<file path="src/rtl/color_pkg.sv">
// Shared types and defaults for the colour-sensor frequency generator.
package color_pkg;

    typedef enum logic [1:0] {
        CH_OFF  = 2'd0,
        CH_HIGH = 2'd1,
        CH_LOW  = 2'd2
    } ch_state_e;

    localparam int GREEN_IDX      = 1;
    localparam int CLEAR_IDX      = 0;
    localparam int CNT_W_DEF      = 32;
    localparam int GREEN_HALF_DEF = 50;
    localparam int CLEAR_HALF_DEF = 75;

endpackage

</file>
<file path="src/rtl/freq_chan.sv">
// One square-wave channel: OFF/HIGH/LOW FSM with shadowed half-period.
module freq_chan
    import color_pkg::*;
#(
    parameter int CNT_W    = CNT_W_DEF,
    parameter int HALF_RST = GREEN_HALF_DEF
) (
    input  logic             clk,
    input  logic             rst_n,
    input  logic             enable_i,
    input  logic             wr_i,
    input  logic [CNT_W-1:0] half_i,
    output logic             wave_o,
    output logic             pend_o,
    output logic             rise_o
);

    localparam logic [CNT_W-1:0] HALF_RST_C = CNT_W'(HALF_RST);

    ch_state_e        state_q, state_d;
    logic [CNT_W-1:0] cnt_q, cnt_d;
    logic [CNT_W-1:0] active_q, active_d;
    logic [CNT_W-1:0] shadow_q, shadow_d;
    logic             pend_q, pend_d;
    logic             wave_q, wave_d;

    logic [CNT_W-1:0] half_nxt;
    logic             at_end;

    assign half_nxt = pend_q ? shadow_q : active_q;
    assign at_end   = (cnt_q == active_q - CNT_W'(1));

    always_comb begin
        state_d  = state_q;
        cnt_d    = cnt_q;
        active_d = active_q;
        shadow_d = shadow_q;
        pend_d   = pend_q;
        wave_d   = wave_q;
        if (!enable_i) begin
            state_d  = CH_OFF;
            wave_d   = 1'b0;
            cnt_d    = '0;
            active_d = half_nxt;
            pend_d   = 1'b0;
        end else begin
            unique case (state_q)
                CH_OFF: begin
                    active_d = half_nxt;
                    pend_d   = 1'b0;
                    if (half_nxt != '0) begin
                        state_d = CH_HIGH;
                        wave_d  = 1'b1;
                        cnt_d   = '0;
                    end
                end
                CH_HIGH: begin
                    if (at_end) begin
                        state_d = CH_LOW;
                        wave_d  = 1'b0;
                        cnt_d   = '0;
                    end else begin
                        cnt_d = cnt_q + CNT_W'(1);
                    end
                end
                CH_LOW: begin
                    if (at_end) begin
                        // period boundary: the only safe point to swap halves
                        active_d = half_nxt;
                        pend_d   = 1'b0;
                        cnt_d    = '0;
                        if (half_nxt != '0) begin
                            state_d = CH_HIGH;
                            wave_d  = 1'b1;
                        end else begin
                            state_d = CH_OFF;
                            wave_d  = 1'b0;
                        end
                    end else begin
                        cnt_d = cnt_q + CNT_W'(1);
                    end
                end
                default: begin
                    state_d = CH_OFF;
                    wave_d  = 1'b0;
                    cnt_d   = '0;
                end
            endcase
        end
        if (wr_i) begin
            shadow_d = half_i;
            pend_d   = 1'b1;
        end
    end

    always_ff @(posedge clk or negedge rst_n) begin
        if (!rst_n) begin
            state_q  <= CH_OFF;
            cnt_q    <= '0;
            active_q <= HALF_RST_C;
            shadow_q <= '0;
            pend_q   <= 1'b0;
            wave_q   <= 1'b0;
        end else begin
            state_q  <= state_d;
            cnt_q    <= cnt_d;
            active_q <= active_d;
            shadow_q <= shadow_d;
            pend_q   <= pend_d;
            wave_q   <= wave_d;
        end
    end

    assign wave_o = wave_q;
    assign pend_o = pend_q;
    assign rise_o = (state_q != CH_HIGH) && (state_d == CH_HIGH);

endmodule

</file>
<file path="src/rtl/color_freq_gen.sv">
// Dual-channel green/clear square-wave source with valid/ready period loading.
module color_freq_gen
    import color_pkg::*;
#(
    parameter int CNT_W          = CNT_W_DEF,
    parameter int GREEN_HALF_RST = GREEN_HALF_DEF,
    parameter int CLEAR_HALF_RST = CLEAR_HALF_DEF
) (
    input  logic             clk,
    input  logic             rst_n,
    input  logic             enable,
    input  logic             load,
    output logic             ready,
    input  logic [CNT_W-1:0] green_half,
    input  logic [CNT_W-1:0] clear_half,
    output logic [1:0]       sensor_freq,
    output logic [15:0]      green_edges
);

    logic        ready_q, ready_d;
    logic [15:0] edges_q, edges_d;
    logic        xfer;
    logic        g_wave, g_pend, g_rise;
    logic        c_wave, c_pend, c_rise;

    assign xfer = load && ready_q;

    freq_chan #(
        .CNT_W    (CNT_W),
        .HALF_RST (GREEN_HALF_RST)
    ) u_green (
        .clk      (clk),
        .rst_n    (rst_n),
        .enable_i (enable),
        .wr_i     (xfer),
        .half_i   (green_half),
        .wave_o   (g_wave),
        .pend_o   (g_pend),
        .rise_o   (g_rise)
    );

    freq_chan #(
        .CNT_W    (CNT_W),
        .HALF_RST (CLEAR_HALF_RST)
    ) u_clear (
        .clk      (clk),
        .rst_n    (rst_n),
        .enable_i (enable),
        .wr_i     (xfer),
        .half_i   (clear_half),
        .wave_o   (c_wave),
        .pend_o   (c_pend),
        .rise_o   (c_rise)
    );

    always_comb begin
        ready_d = ready_q;
        edges_d = edges_q;
        if (xfer) begin
            ready_d = 1'b0;
        end else if (!ready_q && !g_pend && !c_pend) begin
            ready_d = 1'b1;
        end
        if (g_rise) begin
            edges_d = edges_q + 16'd1;
        end
    end

    always_ff @(posedge clk or negedge rst_n) begin
        if (!rst_n) begin
            ready_q <= 1'b1;
            edges_q <= '0;
        end else begin
            ready_q <= ready_d;
            edges_q <= edges_d;
        end
    end

    assign ready                  = ready_q;
    assign green_edges            = edges_q;
    assign sensor_freq[GREEN_IDX] = g_wave;
    assign sensor_freq[CLEAR_IDX] = c_wave;

endmodule

</file>
<file path="config.mk">
export PLATFORM = asap7
export DESIGN_NAME = color_freq_gen
export DESIGN_NICKNAME = d
export VERILOG_FILES = /design/src/rtl/color_pkg.sv /design/src/rtl/freq_chan.sv /design/src/rtl/color_freq_gen.sv
export SDC_FILE = /design/constraint.sdc
export NUM_CORES = 1
export LEC_CHECK = 0
export BUFFER_PORTS_ARGS = -buffer_cell BUFx2_ASAP7_75t_R
export CAP_MARGIN = 0
export CORE_UTILIZATION = 55
export CORNER = TC
export DETAILED_ROUTE_END_ITERATION = 8
export GPL_ROUTABILITY_DRIVEN = 0
export PLACE_DENSITY = 0.75
export RECOVER_POWER = 100
export SYNTH_ARGS = -nofsm -noshare
export SYNTH_HDL_FRONTEND = slang
export SYNTH_HIERARCHICAL = 1
export SYNTH_MINIMUM_KEEP_SIZE = 0
export SYNTH_SLANG_ARGS = --single-unit
</file>
<file path="constraint.sdc">
# times in ps, capacitances in fF
create_clock -name clk -period 660 [get_ports clk]
set_input_delay 99 -clock clk [delete_from_list [all_inputs] [get_ports clk]]
set_output_delay 99 -clock clk [all_outputs]
set_load 2 [all_outputs]
</file>
== Yosys cells after proc, flatten, opt, wreduce, memory -nomap -nowiden ==
Index checks and enable logic that the tools add are counted.
Word-level totals
  flip-flop bits (word level): 217
  bits of input ports: 68
  output and inout bits: 19
  word-level logic and storage cells: 107
Operators by class
  add/sub/neg operators: 5
  equal/unequal tests: 20
  muxes and demuxes: 48
  reduce and logical (&&, ||, !) cells: 20
Operators with widths (number)
  $mux W32: 12
  $pmux W32 S2: 4
  $add A32 B1 Y32 const B: 2
  $eq A32 B32 Y1: 2
  $reduce_bool A32 Y1: 2
  $sub A32 B1 Y32 const B: 2
  $mux W1: 18
  $ne A3 B2 Y1 const B: 6
  $add A16 B1 Y16 const B: 1
  $mux W2: 8
  $pmux W2 S3: 2
  $ne A4 B1 Y1 const B: 2
  $ne A4 B2 Y1 const B: 2
  $reduce_and A2 Y1: 4
  $eq A2 B1 Y1 const B: 3
  $ne A3 B1 Y1 const B: 2
  $pmux W1 S3: 2
  $reduce_and A3 Y1: 2
  $eq A2 B2 Y1 const B: 2
  $logic_and A1 B1 Y1: 4
  $logic_not A2 Y1: 2
  $pmux W1 S2: 2
  $reduce_or A2 Y1: 2
  $logic_not A1 Y1: 3
  2 further kinds: 2

== Depth between registers and ports, before layout ==
Gate-level depths: netlist (run 1).
  depth after elaboration: 8
  mapped depth: 17
  gate-level depth less buffers: 12

== Cells and area by module ==
Netlist (run 1), hierarchy kept.
By module, submodules not included
  freq_chan (u_clear): times used 1, cells each 783, area an instance 105.180 um^2, sequential area each 37.908 um^2
  freq_chan (u_green): times used 1, cells each 631, area an instance 94.303 um^2, sequential area each 37.908 um^2
  color_freq_gen: times used 1, cells each 77, area an instance 12.189 um^2, sequential area each 6.444 um^2

== Worst setup path after synthesis (run 1) ==
OpenSTA, ideal clock, no wires.
  path kind: register to register
  start point: reg u_green.active_q[2]
  end point: reg edges_q[8] (netlist: green_edges[8])
  setup time: 18.9 ps
  arrival: 582.1 ps
  data required time: 641.1 ps
  path slack: 59.1 ps
  cell stages (with the launch flop): 16
  buffers on the path: 3
  period minus slack after synthesis: 600.9 ps
  cell sequence: DFFASRHQNx1 > AND4x1 > BUFx2 > XNOR2x2 > OR3x1 > AO32x1 > OR5x1 > OR4x1 > BUFx6f > BUFx12f > NAND2x1 > AND2x2 > INVx1 > OR3x1 > OR5x2 > XNOR2x2
On the way
  word-level cells in the longest chain between the ends: 8
  elaborated cells between the ends (all ways): 12
  those cells by class: add/sub: 1; eq/ne: 2; mux: 7; reduce/logical: 2
Ends and longest elaborated chain
  from (decl): line freq_chan.sv:22  | logic [CNT_W-1:0] active_q, active_d;
  from (signal assigned): line freq_chan.sv:107  | active_q <= active_d;
  branches (longest 4 deep; another with $sub A32 B1 Y32)
  $pmux W2 S3 *: line freq_chan.sv:47  | unique case (state_q)
  $mux W2 *: line freq_chan.sv:40  | if (!enable_i) begin
  $eq A2 B1 Y1 *: line freq_chan.sv:116  | assign rise_o = (state_q != CH_HIGH) && (state_d == CH_HIGH);
  $logic_and A1 B1 Y1 *: line freq_chan.sv:116
  named net g_rise: line color_freq_gen.sv:23  | logic g_wave, g_pend, g_rise;
  to (signal assigned): line color_freq_gen.sv:75  | edges_q <= edges_d;
  to (decl): line color_freq_gen.sv:21  | logic [15:0] edges_q, edges_d;
Mark *: on every way through the listed nets, which the timed path passes.
A chain may end at the register's enable or synchronous reset.

== Worst setup path in the final report (run 1) ==
  start point: reg u_clear.active_q[0]
  end point: reg u_clear.active_q[24]
On the way
  word-level cells in the longest chain between the ends: 4
Ends and longest elaborated chain
  from (decl): line freq_chan.sv:22
  from (signal assigned): line freq_chan.sv:107
  $sub A32 B1 Y32: line freq_chan.sv:31  | assign at_end = (cnt_q == active_q - CNT_W'(1));
  $eq A32 B32 Y1: line freq_chan.sv:31
  $ne A3 B2 Y1 (no line)
  $reduce_and A2 Y1 (no line)
No other way between the ends.

==> results of run 1 <==
flip-flops by register name, indices dropped and copies added, names as in the netlist, 2 cells and up:
name / cells
u_clear/active_q: 32
u_clear/cnt_q: 32
u_clear/shadow_q: 32
u_green/active_q: 32
u_green/cnt_q: 32
u_green/shadow_q: 32
green_edges: 16
u_clear/state_q: 2
u_green/state_q: 2
metrics by stage:
stage	area, um2	hold WS, ps	power (mW)	cells	util (%)
global placement	224	65.8	1.46	1845	59.0
finish	231	15.9	1.82	1894	60.9
global route	231	6.64	1.88	1894	60.9
detailed placement	224	66.2	1.47	1845	59.0
CTS	232	11.9	1.81	1894	61.0
floorplan	221	66.4	1.38	1703	-
final timing paths:
path | endpoint | slack (ps) | cells past startpoint
min in group asynchronous | green_edges[11]$_DFFE_PN0P_ | 81 | 2
max in group asynchronous | u_clear/shadow_q[2]$_DFFE_PN0P_ | 302 | 3
setup reg to reg | u_clear/active_q[24]$_DFFE_PN0P_ | 35 | 10
setup / recovery | u_clear/active_q[24]$_DFFE_PN0P_ | 35 | 10
hold / removal | u_clear/shadow_q[9]$_DFFE_PN0P_ | 16 | 2
hold reg to reg | green_edges[15]$_DFFE_PN0P_ | 65 | 2
final cells by class:
class | count | area (um2) | share of cell area [%]
clock buffer | 45 | 7.00 | 3.03
clock inverter | 3 | 0.467 | 0.202
inverter | 170 | 7.45 | 3.22
multi-input combinational | 987 | 112 | 48.4
sequential | 217 | 82.3 | 35.6
tap | 144 | 4.20 | 1.82
tie | 217 | 9.49 | 4.10
timing repair buffer | 111 | 8.40 | 3.63
placed cells by master (no fill, tap or decap), types with 5 or more instances in the layout:
cell	instances
XNOR2x2	75
OR2x2	16
OA21x2	46
AND4x1	54
BUFx3	16
TIEHIx1	217
AND2x2	49
NAND3x1	41
AO31x2	5
XNOR2x1	5
OR4x1	23
DFFASRHQNx1	217
OA211x2	25
AND3x1	68
OR3x1	141
AO21x1	86
BUFx2	101
OR5x1	22
INVx1	169
NOR2x1	69
XOR2x2	39
OAI21x1	29
AO211x2	35
AND5x1	54
BUFx8	33
NAND2x1	61
AOI21x1	18
per-layer routing:
layer / global-route usage [%] / up-vias / routed length, um
M7: 0 / - / 0
M6: 0 / 0 / 0
M5: 1.80 / 0 / 81
M4: 2.64 / 79 / 497
M3: 19.8 / 1023 / 1910
M2: 28.5 / 8245 / 1650
M1: - / 5458 / -
worst max-delay path: stages (launching register included):
cell	delay [ps]
DFFASRHQNx1	91
AND5x1	88
AND4x1	74
AND5x1	52
XNOR2x2	36
OR3x1	32
OR4x1	42
OA31x2	27
BUFx6f	40
NAND3x1	48
AND5x2	42
power by group:
| part | switching, mW | total [mW] | internal, mW |
|---|---|---|---|
| sequential | 0.216 | 0.733 | 0.517 |
| combinational | 0.332 | 0.740 | 0.408 |
| clock | 0.144 | 0.345 | 0.201 |
repair_timing:
item,4_1_cts,5_1_grt
hold buffers,1,0
hold endpoints to repair,1,0
setup endpoints to repair,0,0
==> impl_metrics.ini, run 1 <==
[placement]
io_buffers = 86
dp_slack_ps = 72.2
dp_hpwl_um = 2940

[clock_network]
cts_max_level = 1
ctsResizeCount = 0
cts_root_buf = BUFx4
cts_tree = done
cts.path.max_buffers = 3
cts_buffers = 27
clk_pin_slew_ps = 17
worstSkewPairLatency_ps = 102
cts.sinks = 217
postCtsSetupBuffers = 0

[floorplanning]
io_pins = 87
die-area_um2 = 467
core.rowCount = 72
die_w_um = 21.6
start_util_pct = 55.7
core_um2 = 380
die_h_um = 21.6

[global_route]
grt_pass1_wl_um = 6610
grt_max_degree = 95
grt_pass1_vias = 13200
overflow = 0
grt_usage_pct = 10.7

[timing]
slew_violations = 95
worst_slack_ps = 35.3
fmax_mhz = 1600
setup_tns_ps = 0
fin_crit_sh_pct = 94.6
fin_crit_ps = 625
finalSetupViolCount = 0
tightest_slew_ps = 537
slew_headroom_pct = -67.8
rsz0062_at_grt = false
fin_skew_ps = 7.59
finalHoldViolCount = 0

[drt]
first_pass_iters = 4
via_count = 14800
drt_iter0_markers = 375
drc = 0
ant_nets = 0
routed_wl_um = 4140
wl_per_cell_um = 2.19
viasPerCell = 7.82

[yosys]
netlist_instances = 1489
syn-cell-area_um2 = 211
syn_avg_cell_area_um2 = 0.142
yosys_warnings = 34

[worst_setup_path]
cp-end-kind = flip-flop
setup.worst_path.start = u_clear/active_q[0]$_DFFE_PN1P_
crit_type = flip-flop to flip-flop
worstReg2RegStart = u_clear/active_q[0]$_DFFE_PN1P_
startpoint_type = flip-flop
critPathArrivalTime_ps = 707
cp.required_ps = 742
critPathMaxFanout = 67

[layout]
drive_gt1_share_pct = 26.5
area_growth_pct = 9.34
fillers = 1917
layout.nets = 1799
num_antenna_cells = 0

[min_path]
hp-class = input port to flip-flop
hp-start = clear_half[9]

[flow_run]
cap_violations = 0

[pwr]
p_per_area_mw_per_mm2 = 7860
p_leak_nw = 150
ir_worst_vdd_v = 0.00236

[run_status]
status = finished, violations left
violations = max-slew violations
(Power assumes the default switching activity.)
==> inputs of run 2 (changes only) <==
SYNTH_HIERARCHICAL = unset   (was 1)
SYNTH_MINIMUM_KEEP_SIZE = unset   (was 0)
==> run 2 against run 1 <==
Against the previous run:
- power rose by 0.82%
- sequential share of layout area fell by 0.45 points
- synthesized area rose by 0.94%
- core utilization rose by 0.15 points
- die area rose by 0.85%
- largest power group unchanged
- first-iteration DRC count rose by 31%
- highest routed layer unchanged
- worst hold slack improved by 0.66 ps
- largest cell class unchanged
- via count rose by 5.1%
- the flow still finishes with violations (max-slew violations)
- clock power fell by 5%
- non-clock buffer count fell by 3
==> impl_metrics.ini, run 2 <==
[timing]
finalHoldViolCount = 0
finalSetupViolCount = 0
setup_tns_ps = 0
fin_skew_ps = 8.25
tightest_slew_ps = 389
fin_crit_ps = 618
slew_violations = 70
slew_headroom_pct = -21.4
rsz0062_at_grt = false
fmax_mhz = 1620
worst_slack_ps = 41.5
fin_crit_sh_pct = 93.7

[layout]
layout.nets = 1797
area_growth_pct = 9.19
fin_util_pct = 61.0
stdcell_count = 1890
num_antenna_cells = 0
drive_gt1_share_pct = 25.4
mostFrequentLayoutCells = DFFASRHQNx1 (216), TIEHIx1 (216), AND3x1 (166)

[clock_network]
cts_max_level = 1
cts_root_buf = BUFx4
cts.sinks = 216
cts_hold_buf = 0
worstSkewPairLatency_ps = 103
cts.path.max_buffers = 3
cts_buffers = 27
cts_tree = done
ctsResizeCount = 0
clk_pin_slew_ps = 16
postCtsSetupBuffers = 0

[drt]
viasPerCell = 8.23
drt_iter0_markers = 490
routed_wl_um = 4580
via_count = 15600
ant_nets = 0
wl_per_cell_um = 2.42
first_pass_iters = 4
drc = 0

[yosys]
netlist_instances = 1488
ys_async_sr_fraction_pct = 100
synth_area_leaders = DFFASRHQNx1 (38%), AND3x1 (6.8%), XNOR2x2 (5.1%)
synthFlopType = DFFASRHQNx1
synthAdderAreaFrac_pct = 0
synthTopCellsByCount = DFFASRHQNx1 (216), AND3x1 (166), AO21x1 (100), BUFx2 (91), INVx1 (90)
synth_cell_type_count = 47
syn_avg_cell_area_um2 = 0.143
synth_compound_area_share_pct = 14.2
synth-xor-area-share_pct = 9.53
synthSimpleGateAreaFrac_pct = 32.0
yosys_warnings = 1
syn-cell-area_um2 = 213
synth_top_cell_area_share_pct = 38.4
synth_comb_area_leader = simple AND/OR/NAND/NOR gates
synth.ff_latch_count = 216
synthMostInstantiatedCell = DFFASRHQNx1
ys_seq_area_share_pct = 38.4
synth_largest_area_cell = DFFASRHQNx1

[global_route]
grt_pass1_vias = 13500
overflow = 0
grt_usage_pct = 11.4
grt_max_degree = 70
grt_pass1_wl_um = 7140

[worst_setup_path]
setup.worst_path.start = u_green.active_q[4]$_DFFE_PN1P_
rrSetupSlack_ps = 42
startpoint_type = flip-flop
cp-end-kind = flip-flop
crit_chain = AND5x2, AND4x1, XNOR2x2, OA22x2, AND5x1, AND5x1, NOR2x2, BUFx3, OR4x1, AND5x1
critPathArrivalTime_ps = 713
critPathMaxFanout = 22
cp.required_ps = 755
slowest_delay_ps = 98
r2r_end = u_green.active_q[0]$_DFFE_PN0P_
ff2ff_path_depth = 10
worst-path-stages = 10
worstReg2RegStart = u_green.active_q[4]$_DFFE_PN1P_
cp_top_family = simple AND/OR/NAND/NOR gates
crit_path_frequent_cell = AND5x1
crit_type = flip-flop to flip-flop
crit_slowest_cell = DFFASRHQNx1
crit_buf_inv = 1
worstSetupEndpoint = u_green.active_q[0]$_DFFE_PN0P_

[placement]
io_buffers = 86
post-place-cells = 1844
dp_hpwl_um = 3290
dp_slack_ps = 77.1

[floorplanning]
die-area_um2 = 471
core_um2 = 382
die_h_um = 21.7
core.rowCount = 72
start_util_pct = 55.9
io_pins = 87
die_w_um = 21.7

[pwr]
ir_worst_vdd_v = 0.00280
p_leak_nw = 152
p_per_area_mw_per_mm2 = 7860

[run_status]
status = finished, violations left
violations = max-slew violations

[flow_run]
cap_violations = 0

[min_path]
hp-class = input port to flip-flop
-- run 2: changes by cell type in the layout (fill, tap and decap cells not counted), sizes merged, moves of 20 or more --
cell / before / now
INV: 172 / 92
AO211: 35 / 1
OR3: 141 / 77
AND3: 68 / 167
OA21: 46 / 26
AO221: 2 / 26
NOR3: 1 / 29
NAND3: 41 / 20
AOI221: 0 / 23
AND2: 49 / 89
-- run 2: worst min-delay path by stage --
stage	start	endpoint	slack (ps)	depth (start not counted)
4_1_cts	rst_n	u_clear.active_q[30]$_DFFE_PN0P_	10	1
6_report	green_half[30]	u_green.shadow_q[30]$_DFFE_PN0P_	17	2
2_1_floorplan	u_clear.shadow_q[27]$_DFFE_PN0P_	u_clear.active_q[27]$_DFFE_PN0P_	64	1
3_3_place_gp	u_clear.shadow_q[23]$_DFFE_PN0P_	u_clear.active_q[23]$_DFFE_PN0P_	66	1
3_5_place_dp	green_edges[15]$_DFFE_PN0P_	green_edges[15]$_DFFE_PN0P_	66	2
5_1_grt	clear_half[23]	u_clear.shadow_q[23]$_DFFE_PN0P_	8	2
-- run 2: where the power goes --
group / total (mW) / internal [mW] / leakage [nW] / switching (mW)
Clock: 0.327 / 0.187 / 8.93 / 0.140
Combinational: 0.775 / 0.413 / 108 / 0.363
Sequential: 0.730 / 0.513 / 35.3 / 0.218
Total: 1.83 / 1.11 / 152 / 0.721
-- run 2: per-stage QoR --
step | area, um2 | hold WS [ps] | power (mW)
2_1_floorplan | 223 | 63.8 | 1.40
3_3_place_gp | 227 | 66.0 | 1.49
3_5_place_dp | 227 | 66.2 | 1.50
4_1_cts | 234 | 9.58 | 1.83
5_1_grt | 233 | 8.18 | 1.89
6_report | 233 | 16.5 | 1.83
-- run 2: final cells by class --
class,instances,area (um2)
Sequential cell,216,81.9
Inverter,90,3.94
Timing Repair Buffer,108,8.06
Tap cell,144,4.20
Clock buffer,44,6.62
Clock inverter,2,0.160
Fill cell,2026,149
Multi-Input combinational cell,1070,119
Tie cell,216,9.45
-- run 2: worst register-to-register path: cells and delay by family, from the launching register on --
| family | cells | stage delay [ps] |
|---|---|---|
| flip-flops | 1 | 98 |
| buffers and inverters | 1 | 57 |
| XOR/XNOR | 1 | 50 |
| AO/OA/AOI/OAI | 1 | 23 |
| AND/OR/NAND/NOR | 7 | 384 |
-- run 2: layer usage --
layer | track usage (%) | share of wire (%) | wire length (um)
M7 | 0 | 0 | 0
M6 | 0 | 0 | 0
M5 | 1.70 | 1.8 | 82
M4 | 2.71 | 13 | 589
M3 | 21.8 | 47 | 2170
M2 | 29.6 | 38 | 1730
-- run 2: logic make-up after synthesis --
kind of cell | after synthesis
compound gates | 252
xor+xnor | 126
buf+inv | 201
flops | 216
other cells | 1
simple gates | 692
==> inputs of run 3 (changes only) <==
CORE_ASPECT_RATIO = 1.75   (was unset)
GPL_ROUTABILITY_DRIVEN = unset   (was 0)
==> run 3 against run 2 <==
Against the previous run:
- the run still ends with max-slew violations unresolved
- via count fell by 1.9%
- clock skew rose by 0.13 ps
- die area rose by 0.65%
- power fell by 2.1%
- critical endpoint is now u_clear.cnt_q[16]$_DFFE_PN0P_
- first-iteration DRC count fell by 11%
- sequential share of layout area barely moved
- worst hold slack improved by 20 ps
- critical path type unchanged
- largest cell class unchanged
- fmax rose by 2.2%
- clock power fell by 16%
- core utilization fell by 0.41 points
==> impl_metrics.ini, run 3 (same netlist as run 2, synthesis figures left out) <==
[worst_setup_path]
cp.required_ps = 730
ff2ff_path_depth = 9
worstReg2RegStart = u_clear.active_q[0]$_DFFE_PN1P_
critPathMaxFanout = 32
cp-end-kind = flip-flop
critPathArrivalTime_ps = 675
r2r_end = u_clear.cnt_q[16]$_DFFE_PN0P_
crit_type = flip-flop to flip-flop
setup.worst_path.start = u_clear.active_q[0]$_DFFE_PN1P_
startpoint_type = flip-flop
rrSetupSlack_ps = 55
worstSetupEndpoint = u_clear.cnt_q[16]$_DFFE_PN0P_

[global_route]
grt_pass1_vias = 14100
grt_pass1_wl_um = 7500
grt_usage_pct = 12.3
overflow = 0
grt_max_degree = 84

[layout]
fillers = 2039
seqCellArea_um2 = 81.9
mostFrequentLayoutCells = DFFASRHQNx1 (216), TIEHIx1 (216), AND3x1 (166)
stdcell_area_um2 = 233
layout.nets = 1788
fin_util_pct = 60.6
stdcell_count = 1918
area_growth_pct = 9.26
drive_gt1_share_pct = 24.6
num_antenna_cells = 0
multi_input_area_um2 = 119

[floorplanning]
core.rowCount = 96
io_pins = 87
start_util_pct = 55.5
core_um2 = 385
die_w_um = 16.9
die_h_um = 28.1
die-area_um2 = 474

[timing]
slew_headroom_pct = -40.8
fin_crit_sh_pct = 91.7
finalHoldViolCount = 0
fin_skew_ps = 8.38
fin_crit_ps = 605
slew_violations = 84
tightest_slew_ps = 450
rsz0062_at_grt = false
worst_slack_ps = 55.0
setup_tns_ps = 0
holdWs_ps = 36.4
finalSetupViolCount = 0
fmax_mhz = 1650

[drt]
ant_nets = 0
wl_per_cell_um = 2.57
via_count = 15300
drc = 0
routed_wl_um = 4930
first_pass_iters = 4
viasPerCell = 7.96
drt_iter0_markers = 438

[clock_network]
cts_hold_buf = 0
worstSkewPairLatency_ps = 81
cts.sinks = 216
clk_pin_slew_ps = 20
postCtsSetupBuffers = 0
ctsResizeCount = 0
cts_root_buf = BUFx8
cts.path.max_buffers = 3
cts_buffers = 13
cts_tree = done
cts_max_level = 1

[placement]
dpl_cell_area_um2 = 229
dp_hpwl_um = 3740
io_buffers = 86
post-place-cells = 1897
dp_slack_ps = 74.9
gp_congestion = 0.639

[pwr]
ir_worst_vdd_v = 0.00306
power_mw = 1.79
p_leak_nw = 151
p_per_area_mw_per_mm2 = 7700

[flow_run]
cap_violations = 0

[run_status]
violations = max-slew violations
status = finished, violations left

[min_path]
hp-class = input port to flip-flop
min_path_cells = 2
==> run 3: changes by cell type in the layout (fill, tap and decap cells not counted) <==
cell,delta
AND4x1,-1
BUFx8,-24
AND4x2,+1
BUFx3,+4
BUFx10,-2
INVx4,-1
BUFx16f,+10
CKINVDCx5p33,+1
BUFx6f,+3
BUFx2,-9
BUFx4,-3
INVx3,+1
==> run 3: final cells by class <==
class	count	share of cell area, %
Inverter	90	1.69
Timing Repair Buffer	113	3.73
Clock buffer	18	1.89
Tap cell	192	2.40
Multi-Input combinational cell	1070	50.9
Sequential cell	216	35.1
Tie cell	216	4.05
Clock inverter	3	0.200
==> run 3: how the worst min path moves through the flow <==
stage                                                 from                          endpoint  slack (ps)
after floorplan           u_clear.shadow_q[27]$_DFFE_PN0P_  u_clear.active_q[27]$_DFFE_PN0P_          64
after global placement         green_edges[15]$_DFFE_PN0P_       green_edges[15]$_DFFE_PN0P_          66
after detailed placement       green_edges[15]$_DFFE_PN0P_       green_edges[15]$_DFFE_PN0P_          66
after CTS                                    clear_half[3]   u_clear.shadow_q[3]$_DFFE_PN0P_          36
after global routing                         clear_half[9]   u_clear.shadow_q[9]$_DFFE_PN0P_          30
final                                        clear_half[5]   u_clear.shadow_q[5]$_DFFE_PN0P_          36
==> run 3: where the power goes <==
group / switching, mW / total (mW) / internal (mW)
Clock: 0.136 / 0.276 / 0.140
Sequential: 0.210 / 0.721 / 0.512
Combinational: 0.381 / 0.797 / 0.416
==> run 3: critical path, stage by stage (launching register included) <==
cell	delay, ps
DFFASRHQNx1	87
AND4x2	80
AND3x1	67
AND4x1	46
XNOR2x2	38
OR5x1	37
OR5x1	45
OR3x1	44
AO21x2	71
OA211x2	67
==> run 3: layer usage <==
layer  global-route usage, %  wire length (um)  vias to the layer above
M4                      1.52               366                      137
M1                         -                 -                     5570
M6                         0                 0                        4
M2                      22.8              1400                     8650
M3                      30.7              2960                      896
M7                     0.164                 8                        -
M5                      3.36               195                        4
